`src/rtl/obj_pkg.sv`:
```
`default_nettype none
// ============================================================================
// obj_pkg : shared state encoding and constants for the OBJ pixel fetcher
// Revision: 1.0
// ============================================================================
package obj_pkg;

    localparam int SCREEN_W    = 240;
    localparam int OBJ_VRAM_AW = 15;
    localparam int OBJ_XW      = 9;

    typedef enum logic [2:0] {
        ST_IDLE = 3'd0,
        ST_REQ  = 3'd1,
        ST_WAIT = 3'd2,
        ST_EMIT = 3'd3,
        ST_DONE = 3'd4
    } obj_fetch_state_t;

endpackage
`default_nettype wire

```
`src/rtl/obj_pixel_unpack.sv`:
```
`default_nettype none
// ============================================================================
// obj_pixel_unpack : selects pixel k of a VRAM halfword and forms its palette index
// Revision: 1.0
// ============================================================================
module obj_pixel_unpack
    import obj_pkg::*;
(
    input  logic [15:0] rdata,
    input  logic [1:0]  k,
    input  logic        palettemode,
    input  logic [3:0]  palbank,
    output logic [7:0]  lb_color,
    output logic        opaque
);

    logic [3:0] nibble;
    logic [7:0] byte_sel;

    always_comb begin
        nibble = rdata[3:0];
        case (k)
            2'd0:    nibble = rdata[3:0];
            2'd1:    nibble = rdata[7:4];
            2'd2:    nibble = rdata[11:8];
            default: nibble = rdata[15:12];
        endcase
        byte_sel = k[0] ? rdata[15:8] : rdata[7:0];
    end

    // Transparency is decided on the raw texel, before the palette bank is merged in.
    assign lb_color = palettemode ? byte_sel : {palbank, nibble};
    assign opaque   = palettemode ? (byte_sel != 8'd0) : (nibble != 4'd0);

endmodule
`default_nettype wire

```
`src/rtl/obj_pixel_fetcher.sv`:
```
`default_nettype none
// ============================================================================
// obj_pixel_fetcher : walks one sprite line, fetches OBJ VRAM halfwords and
//                     writes visible opaque pixels into the OBJ line buffer
// Revision: 1.0
// ============================================================================
module obj_pixel_fetcher #(
    parameter int SCREEN_W = obj_pkg::SCREEN_W
) (
    input  logic        clock,
    input  logic        reset,
    input  logic        start,
    input  logic [8:0]  obj_x,
    input  logic [6:0]  obj_width,
    input  logic [5:0]  row,
    input  logic        hflip,
    input  logic        palettemode,
    input  logic [3:0]  palbank,
    input  logic [1:0]  obj_pri,
    output logic        busy,
    output logic        done,
    output logic [5:0]  au_x,
    output logic [5:0]  au_y,
    input  logic [14:0] au_addr,
    output logic        vram_req,
    output logic [14:0] vram_addr,
    input  logic        vram_gnt,
    input  logic        vram_rvalid,
    input  logic [15:0] vram_rdata,
    output logic        lb_we,
    output logic [7:0]  lb_x,
    output logic [7:0]  lb_color,
    output logic [1:0]  lb_pri
);

    import obj_pkg::*;

    localparam logic [OBJ_XW-1:0] SCREEN_W_X = OBJ_XW'(SCREEN_W);

    obj_fetch_state_t state, state_nxt;

    logic [8:0]  x_q;
    logic [6:0]  width_q;
    logic [5:0]  row_q;
    logic        hflip_q;
    logic        mode_q;
    logic [3:0]  bank_q;
    logic [1:0]  pri_q;
    logic [6:0]  col_q;
    logic [1:0]  k_q;
    logic [15:0] data_q;

    logic [6:0]  ppw;
    logic [1:0]  k_last;
    logic [6:0]  col_step;
    logic        last_pixel;
    logic        last_word;
    logic [6:0]  texel;
    logic [8:0]  sx;
    logic [7:0]  pix_color;
    logic        opaque;
    logic        unused_addr_lsb;

    assign ppw        = mode_q ? 7'd2 : 7'd4;
    assign k_last     = mode_q ? 2'd1 : 2'd3;
    assign last_pixel = (k_q == k_last);
    assign col_step   = col_q + ppw;
    assign last_word  = (col_step == width_q);
    assign texel      = col_q + {5'd0, k_q};

    // 9-bit arithmetic wraps mod 512, so negative sprite offsets land at high x and get clipped.
    assign sx = hflip_q ? (x_q + {2'b00, width_q} - 9'd1 - {2'b00, texel})
                        : (x_q + {2'b00, texel});

    obj_pixel_unpack u_unpack (
        .rdata       (data_q),
        .k           (k_q),
        .palettemode (mode_q),
        .palbank     (bank_q),
        .lb_color    (pix_color),
        .opaque      (opaque)
    );

    always_ff @(posedge clock) begin
        if (reset) begin
            state <= ST_IDLE;
        end else begin
            state <= state_nxt;
        end
    end

    always_comb begin
        state_nxt = state;
        busy      = 1'b0;
        done      = 1'b0;
        vram_req  = 1'b0;
        lb_we     = 1'b0;
        case (state)
            ST_IDLE: begin
                if (start) begin
                    state_nxt = (obj_width == 7'd0) ? ST_DONE : ST_REQ;
                end
            end
            ST_REQ: begin
                busy     = 1'b1;
                vram_req = 1'b1;
                if (vram_gnt) begin
                    state_nxt = ST_WAIT;
                end
            end
            ST_WAIT: begin
                busy = 1'b1;
                if (vram_rvalid) begin
                    state_nxt = ST_EMIT;
                end
            end
            ST_EMIT: begin
                busy  = 1'b1;
                lb_we = opaque && (sx < SCREEN_W_X);
                if (last_pixel) begin
                    state_nxt = last_word ? ST_DONE : ST_REQ;
                end
            end
            ST_DONE: begin
                done      = 1'b1;
                state_nxt = ST_IDLE;
            end
            default: begin
                state_nxt = ST_IDLE;
            end
        endcase
    end

    always_ff @(posedge clock) begin
        if (reset) begin
            x_q     <= '0;
            width_q <= '0;
            row_q   <= '0;
            hflip_q <= 1'b0;
            mode_q  <= 1'b0;
            bank_q  <= '0;
            pri_q   <= '0;
            col_q   <= '0;
            k_q     <= '0;
            data_q  <= '0;
        end else begin
            case (state)
                ST_IDLE: begin
                    if (start) begin
                        x_q     <= obj_x;
                        width_q <= obj_width;
                        row_q   <= row;
                        hflip_q <= hflip;
                        mode_q  <= palettemode;
                        bank_q  <= palbank;
                        pri_q   <= obj_pri;
                        col_q   <= '0;
                        k_q     <= '0;
                    end
                end
                ST_WAIT: begin
                    if (vram_rvalid) begin
                        data_q <= vram_rdata;
                        k_q    <= '0;
                    end
                end
                ST_EMIT: begin
                    if (last_pixel) begin
                        k_q   <= '0;
                        col_q <= col_step;
                    end else begin
                        k_q <= k_q + 2'd1;
                    end
                end
                default: begin
                end
            endcase
        end
    end

    // Byte address from the address unit is forced to halfword alignment.
    assign unused_addr_lsb = au_addr[0];
    assign vram_addr = vram_req ? {au_addr[14:1], 1'b0} : 15'd0;
    assign au_x      = col_q[5:0];
    assign au_y      = row_q;
    assign lb_pri    = pri_q;
    assign lb_x      = (state == ST_EMIT) ? sx[7:0] : 8'd0;
    assign lb_color  = (state == ST_EMIT) ? pix_color : 8'd0;

endmodule
`default_nettype wire

```
`config.mk`:
```
export PLATFORM = asap7
export DESIGN_NAME = obj_pixel_fetcher
export DESIGN_NICKNAME = d
export VERILOG_FILES = /design/src/rtl/obj_pkg.sv /design/src/rtl/obj_pixel_unpack.sv /design/src/rtl/obj_pixel_fetcher.sv
export SDC_FILE = /design/constraint.sdc
export NUM_CORES = 1
export LEC_CHECK = 0
export ABC_AREA = 1
export BUFFER_PORTS_ARGS = -buffer_cell BUFx2_ASAP7_75t_R
export CAP_MARGIN = 20
export CORE_MARGIN = 2
export CORE_UTILIZATION = 51
export CORNER = WC
export DETAILED_ROUTE_END_ITERATION = 16
export PLACE_DENSITY = 0.91
export SLEW_MARGIN = 20
export SYNTH_ARGS = -nofsm -noshare
export SYNTH_HDL_FRONTEND = slang
export SYNTH_SLANG_ARGS = --single-unit
```
`constraint.sdc`:
```
# times in ps, capacitances in fF
create_clock -name clock -period 680 [get_ports clock]
set_input_delay 34 -clock clock [delete_from_list [all_inputs] [get_ports clock]]
set_output_delay 34 -clock clock [all_outputs]
set_load 1 [all_outputs]
```
==> results of run 1 <==
==> cell type report <==
cell class | instances | share of cell area, %
Clock buffer | 16 | 3.364
Inverter | 66 | 3.766
Multi-Input combinational cell | 355 | 48.81
Sequential cell | 57 | 20.84
Tap cell | 82 | 2.998
Tie cell | 2 | 0.1097
Timing Repair Buffer | 214 | 20.11
==> kinds of logic (layout without fill, tap and decap cells) <==
kind of cell / Yosys count / after routing / share of synthesized area (%)
XOR/XNOR: 17 / 17 / 4.184
adder cells (fa/ha/maj): 15 / 15 / 4.587
flip-flops: 57 / 57 / 25.51
AND/OR/NAND/NOR: 188 / 188 / 27.46
AO/OA/AOI/OAI: 135 / 135 / 23.18
other: 1 / 2 / 0.06713
buffers and inverters: 153 / 296 / 15.01
==> tightest hold or removal path: stages <==
cell and delay [ps]:
BUFx2 20, BUFx2 33, AO21x1 27, AOI21x1 11
==> flip-flops by register name, summed over array words and instances, names as in the netlist <==
signal	count
hflip_q	1
x_q	9
state	3
data_q	16
k_q	2
au_y	6
width_q	7
col_q	6
lb_pri	2
bank_q	4
mode_q	1
==> per-layer routing <==
metal  vias to the layer above  track usage, %
M4                         105           3.486
M2                        2823           16.97
M3                         517           17.59
M1                        2052               -
M7                           -               0
M6                           0               0
M5                           0           2.602
==> through the flow <==
stage,setup TNS [ps],std cells
after floorplan,0,567
after global placement,-52.53,714
after detailed placement,-93.76,714
after CTS,-540.6,788
after global routing,-762.5,792
final,-640.1,792
==> path summary, 6_finish.rpt <==
| kind | end | slack, ps | cells after the start | from |
|---|---|---|---|---|
| worst min register to register | state[1] | 126 | 2 | state[1] |
| worst min-delay path | state[1] | 10 | 4 | reset |
| worst max register to register | state[2] | 156 | 9 | k_q[0] |
| worst max-delay path | lb_we | -155 | 18 | k_q[1] |
==> repair_timing <==
action	4_1_cts	5_1_grt
setup endpoints to repair	6	6
endpoints found under the hold margin	49	0
pin swaps	13	7
hold buffers	47	0
setup buffers	11	4
gates resized for setup	12	7
==> power by group through the flow <==
stage | sequential (mW) | clock (mW) | combinational [mW]
2_1_floorplan | 0.138 | 0 | 0.259
3_3_place_gp | 0.140 | 0 | 0.282
3_5_place_dp | 0.140 | 0 | 0.288
4_1_cts | 0.138 | 0.0923 | 0.302
5_1_grt | 0.140 | 0.0943 | 0.332
6_report | 0.138 | 0.0920 | 0.319
==> cells in the final DEF, fill, tap and decap left out, drive strengths merged, types with 3 or more instances in the layout <==
| cell | Yosys | routed |
|---|---|---|
| AOI21 | 21 | 21 |
| AO21 | 23 | 23 |
| NOR2 | 33 | 33 |
| NAND3 | 4 | 4 |
| OR3 | 12 | 12 |
| NAND2 | 75 | 75 |
| AO22 | 9 | 9 |
| INV | 66 | 66 |
| DFFHQN | 57 | 57 |
| NOR3 | 3 | 3 |
| XOR2 | 12 | 12 |
| AND2 | 26 | 26 |
| OAI21 | 15 | 15 |
| OA21 | 11 | 11 |
| OA211 | 54 | 54 |
| BUF | 87 | 230 |
| AND3 | 31 | 31 |
| XNOR2 | 5 | 5 |
| FA | 14 | 14 |
==> run metrics, run 1 <==
status finished, violations left; failing checks setup timing; total iterations of the first detailed-routing run 6; All-Layer GR Usage 8.365%; Reg area 16.62 um2; clk root buf BUFx4; largest net degree at the start of global routing 62; fin crit share 122.7%; Hold Crit Class input port to register; fin util 64.14%; most frequent cell after synthesis BUFx2; worst path cell trace NOR2x2, BUFx6f, AND2x6, AOI21x1, NOR2x1, INVx2, FAx1, BUFx3, XNOR2x2, AND2x2, AO21x1, AOI21x1, AOI21x1, OA21x2, NOR2x1, OAI21x1, NOR2x2, BUFx3; Sequential Power Share 25.2%; Placement Cell Area 72.08 um2; max_cap viols 0; type of origin of the critical path register; Worst path top cell family by delay simple AND/OR/NAND/NOR gates; Sw Share 38.95%; Die Ht 15.30 um; Crit Path Class register to output port; most used cell, CP AOI21x1; synthesized instance count 566; Critical Path RT 646 ps; worst skew pair latency 91 ps; CTS Buf Count 9; GR Overflow Total 0; highest metal used M5; dpl hpwl 1187 um; Net Sw Power 214.0 uW; flops & latches, synth 57; setup violators final 6; wl on M2 545 um; CP bufs+invs 4; Die ar. 234.2 um2; PnR worst setup slack -154.6 ps; worst-path maximum fanout 4; H-tree Lvls 3; drt first-iter violations 168; num ports 115; RSZ-0062 raised after global routing true; top cells by area, synth DFFHQNx1 26%, NAND2x1 9.7%, OA211x2 9.7%; Comb pwr share 58.1%; Cell Rows 41; Main synth FF type DFFHQNx1; DR WL/cell 2.152 um; crit end category output port; core area 124.3 um2; Longest Clk Path Bufs 2; Power Total 549.4 uW; Setup WS pre-CTS -49.21 ps; Yosys top cell area share 25.51%; nets 785; Post-synth top cells 82 x BUFx2, 72 x NAND2x1, 63 x INVx1; first-pass GRT wire length 2524 um; max incr delay on CP 104 ps; Synth Cell Area 65.16 um2; number of fill cells 496; PwrDens 6889 nW/um2; yosys warns 1; syn avg cell area 0.1151 um2; share of the yosys chip area belonging to registers 25.51%; Chip Width 15.30 um; Int Pwr 334.3 uW; Final Cell Area 79.75 um2; Buffers on Ports 111; Final Slew Violations 0; Max Fclk 1198 MHz; share of cells above drive strength 1 51.13%; post-route ant nets 0; Period minus WS final 834.6 ps; final hold slack 10.33 ps; CTS tree done; Area growth syn-to-layout 22.40%; clock share of power 16.7%; clk_skew 6.083 ps; final hold viol count 0; Vias 5497; vias in the first global route 5098; Lkg Pwr 1071 nW; arrival time worst endpoint 801 ps; Synth async-reset ratio 0%; RD Place Congestion 0.5944; Max VDD drop 3.838 mV; cell taking the most area after synthesis DFFHQNx1; multi-input logic area 38.93 um2; Initial Utilization 52.40%; Slowest cell on crit path DFFHQNx1; worst-margin pin slew 230.6 ps; clock sink count 57; worst rel slew slack 27.94%; Via density 6.941; ANT cells 0; DR WL M3 843 um; Final Routed Wirelength 1704 um; Yosys cell types 37; DR WL M4 223 um; clock slew at reported path FFs 32 ps; drc violations 0
No activity file was read; power rests on OpenSTA's default activity.
==> run 2: changes to the inputs <==
--- a/config.mk
+++ b/config.mk
@@ -6,7 +6,7 @@
 export NUM_CORES = 1
 export LEC_CHECK = 0
 export ABC_AREA = 1
-export BUFFER_PORTS_ARGS = -buffer_cell BUFx2_ASAP7_75t_R
+export BUFFER_PORTS_ARGS = -buffer_cell BUFx4_ASAP7_75t_R
 export CAP_MARGIN = 20
 export CORE_MARGIN = 2
 export CORE_UTILIZATION = 51
==> run metrics, run 2 (synthesis gave the netlist of run 1 again) <==
status finished, violations left; failing checks setup timing; Longest Clk Path Bufs 2 (unchanged); clk_skew 7.009 ps (+0.9255 ps); Vias 5196 (-5.5%); CTS tree done; Int Pwr 312.0 uW (-6.7%); Reg with most FFs data_q; leading registers by flop count data_q (16), x_q (9), width_q (7); DR WL M4 190 um (-15%); GR Overflow Total 0 (unchanged); core area 124.3 um2 (unchanged); max FFs per register 16 (unchanged); Via density 6.766 (-2.5%); Hold Crit Class input port to register; clock share of power 12.0% (-4.7 points); worst-path maximum fanout 3 (-1); worst rel slew slack 26.32% (-1.6 points); drt first-iter violations 177 (+5.4%); setup violators final 6 (unchanged); CTS Buf Count 9 (unchanged); Worst path top cell family by delay buffers and inverters; Slowest cell on crit path DFFHQNx1; total iterations of the first detailed-routing run 4 (-2); type of origin of the critical path register; Die ar. 234.2 um2 (unchanged); All-Layer GR Usage 7.817% (-0.55 points); first-pass GRT wire length 2357 um (-6.6%); Net Sw Power 199.8 uW (-6.7%); worst path cell trace XOR2x2, FAx1, INVx1, NOR2x1, FAx1, INVx1, BUFx3, OAI21x1, AOI21x1, AND3x2, NOR3x1, OR3x1, BUFx3, AOI21x1, BUFx4f; nets 762 (-2.9%); Comb pwr share 60.9% (+2.8 points); Buffers on Ports 111 (unchanged); final hold slack 5.490 ps (-4.839 ps); arrival time worst endpoint 785 ps (-15 ps); Cell Rows 41 (unchanged); worst skew pair latency 91 ps (about the same); num ports 115 (unchanged); share of cells above drive strength 1 48.98% (-2.1 points); clock slew at reported path FFs 32 ps (about the same); worst-margin pin slew 235.8 ps (+5.195 ps); RSZ-0062 raised after global routing true; max_cap viols 0 (unchanged); clk root buf BUFx4; Area growth syn-to-layout 23.09%; Die Ht 15.30 um (unchanged); fin crit share 120.5% (-2.3 points); crit end category output port; Sequential Power Share 27.0% (+1.8 points); DR WL/cell 2.017 um (-6.3%); Final Routed Wirelength 1549 um (-9.1%); PnR worst setup slack -139.2 ps (+15.40 ps); Crit Path Class register to output port; Period minus WS final 819.2 ps (-15.40 ps); wl on M2 538 um (-1.3%); Max VDD drop 4.236 mV (+10%); post-route ant nets 0 (unchanged); dpl hpwl 1216 um (+2.5%); Final Slew Violations 0 (unchanged); clock sink count 57 (unchanged); Max Fclk 1221 MHz (+1.9%); Critical Path RT 646 ps (about the same); H-tree Lvls 3 (unchanged); Chip Width 15.30 um (unchanged); highest metal used M5; DR WL M3 723 um (-14%); drc violations 0 (unchanged); Initial Utilization 52.40% (unchanged); commonest non-fill, non-tap cells in the layout 114 x BUFx4, 72 x NAND2x1, 71 x BUFx2; CP bufs+invs 5 (+1); Lkg Pwr 1140 nW (+6.4%); RD Place Congestion 0.6283 (+5.7%); number of fill cells 541 (+9.1%); ANT cells 0 (unchanged); vias in the first global route 4871 (-4.5%); Sw Share 38.94% (about the same); PwrDens 6395 nW/um2 (-7.2%); Placement Cell Area 75.55 um2 (+4.8%); final hold viol count 0 (unchanged); max incr delay on CP 105 ps (about the same); largest net degree at the start of global routing 62 (unchanged); most common cell after layout, fill and taps aside BUFx4; Final Cell Area 80.20 um2 (+0.57%)
## run 2: changes by cell type in the layout (fill, tap and decap cells not counted), sizes merged
cell  previous run  this run
INV             66        67
BUF            230       205
## run 2: what timing repair did
action                                 4_1_cts  5_1_grt
endpoints found under the hold margin        3       29
gates resized for setup                     13        2
setup endpoints to repair                    6        6
setup buffers                                5        0
hold buffers                                 1       29
pin swaps                                   11        4
## run 2: layout make-up
class | instances | area [um2] | area share, %
Multi-Input combinational cell | 355 | 38.81 | 48.39
Tie cell | 2 | 0.08748 | 0.1091
Sequential cell | 57 | 16.62 | 20.72
Timing Repair Buffer | 191 | 17.63 | 21.98
Inverter | 66 | 2.960 | 3.690
Clock inverter | 1 | 0.07290 | 0.09089
Clock buffer | 14 | 1.633 | 2.036
Tap cell | 82 | 2.391 | 2.981
## run 2: power groups by stage
stage / registers [mW] / clock network [mW] / logic (mW)
6_report: 0.139 / 0.0618 / 0.313
5_1_grt: 0.140 / 0.0646 / 0.327
4_1_cts: 0.138 / 0.0618 / 0.308
3_5_place_dp: 0.141 / 0 / 0.299
3_3_place_gp: 0.141 / 0 / 0.293
2_1_floorplan: 0.138 / 0 / 0.259
## run 2: routing by layer
layer / global-route usage (%) / vias to the layer above
M1: - / 2004
M2: 16.00 / 2731
M3: 15.36 / 376
M4: 3.895 / 85
M5: 3.077 / 0
M6: 0 / 0
M7: 0 / -
## run 2: final timing paths
| check | slack, ps | startpoint | depth (start not counted) | end |
|---|---|---|---|---|
| worst max-delay path | -139 | k_q[1] | 15 | lb_x[7] |
| worst max register to register | 158 | k_q[0] | 9 | state[2] |
| worst min-delay path | 5 | obj_width[2] | 2 | width_q[2] |
| worst min register to register | 125 | x_q[5] | 2 | x_q[5] |
## run 2: per-stage QoR
step / util, % / setup TNS, ps / cells / setup WS (ps) / total power, mW
2_1_floorplan: - / 0 / 567 / 0.7196 / 0.3970
3_3_place_gp: 60.76 / -157.5 / 718 / -65.54 / 0.4336
3_5_place_dp: 60.76 / -207.9 / 718 / -77.58 / 0.4407
4_1_cts: 62.77 / -586.1 / 739 / -137.8 / 0.5085
5_1_grt: 64.51 / -816.9 / 768 / -174.0 / 0.5322
6_report: 64.51 / -596.6 / 768 / -139.2 / 0.5129
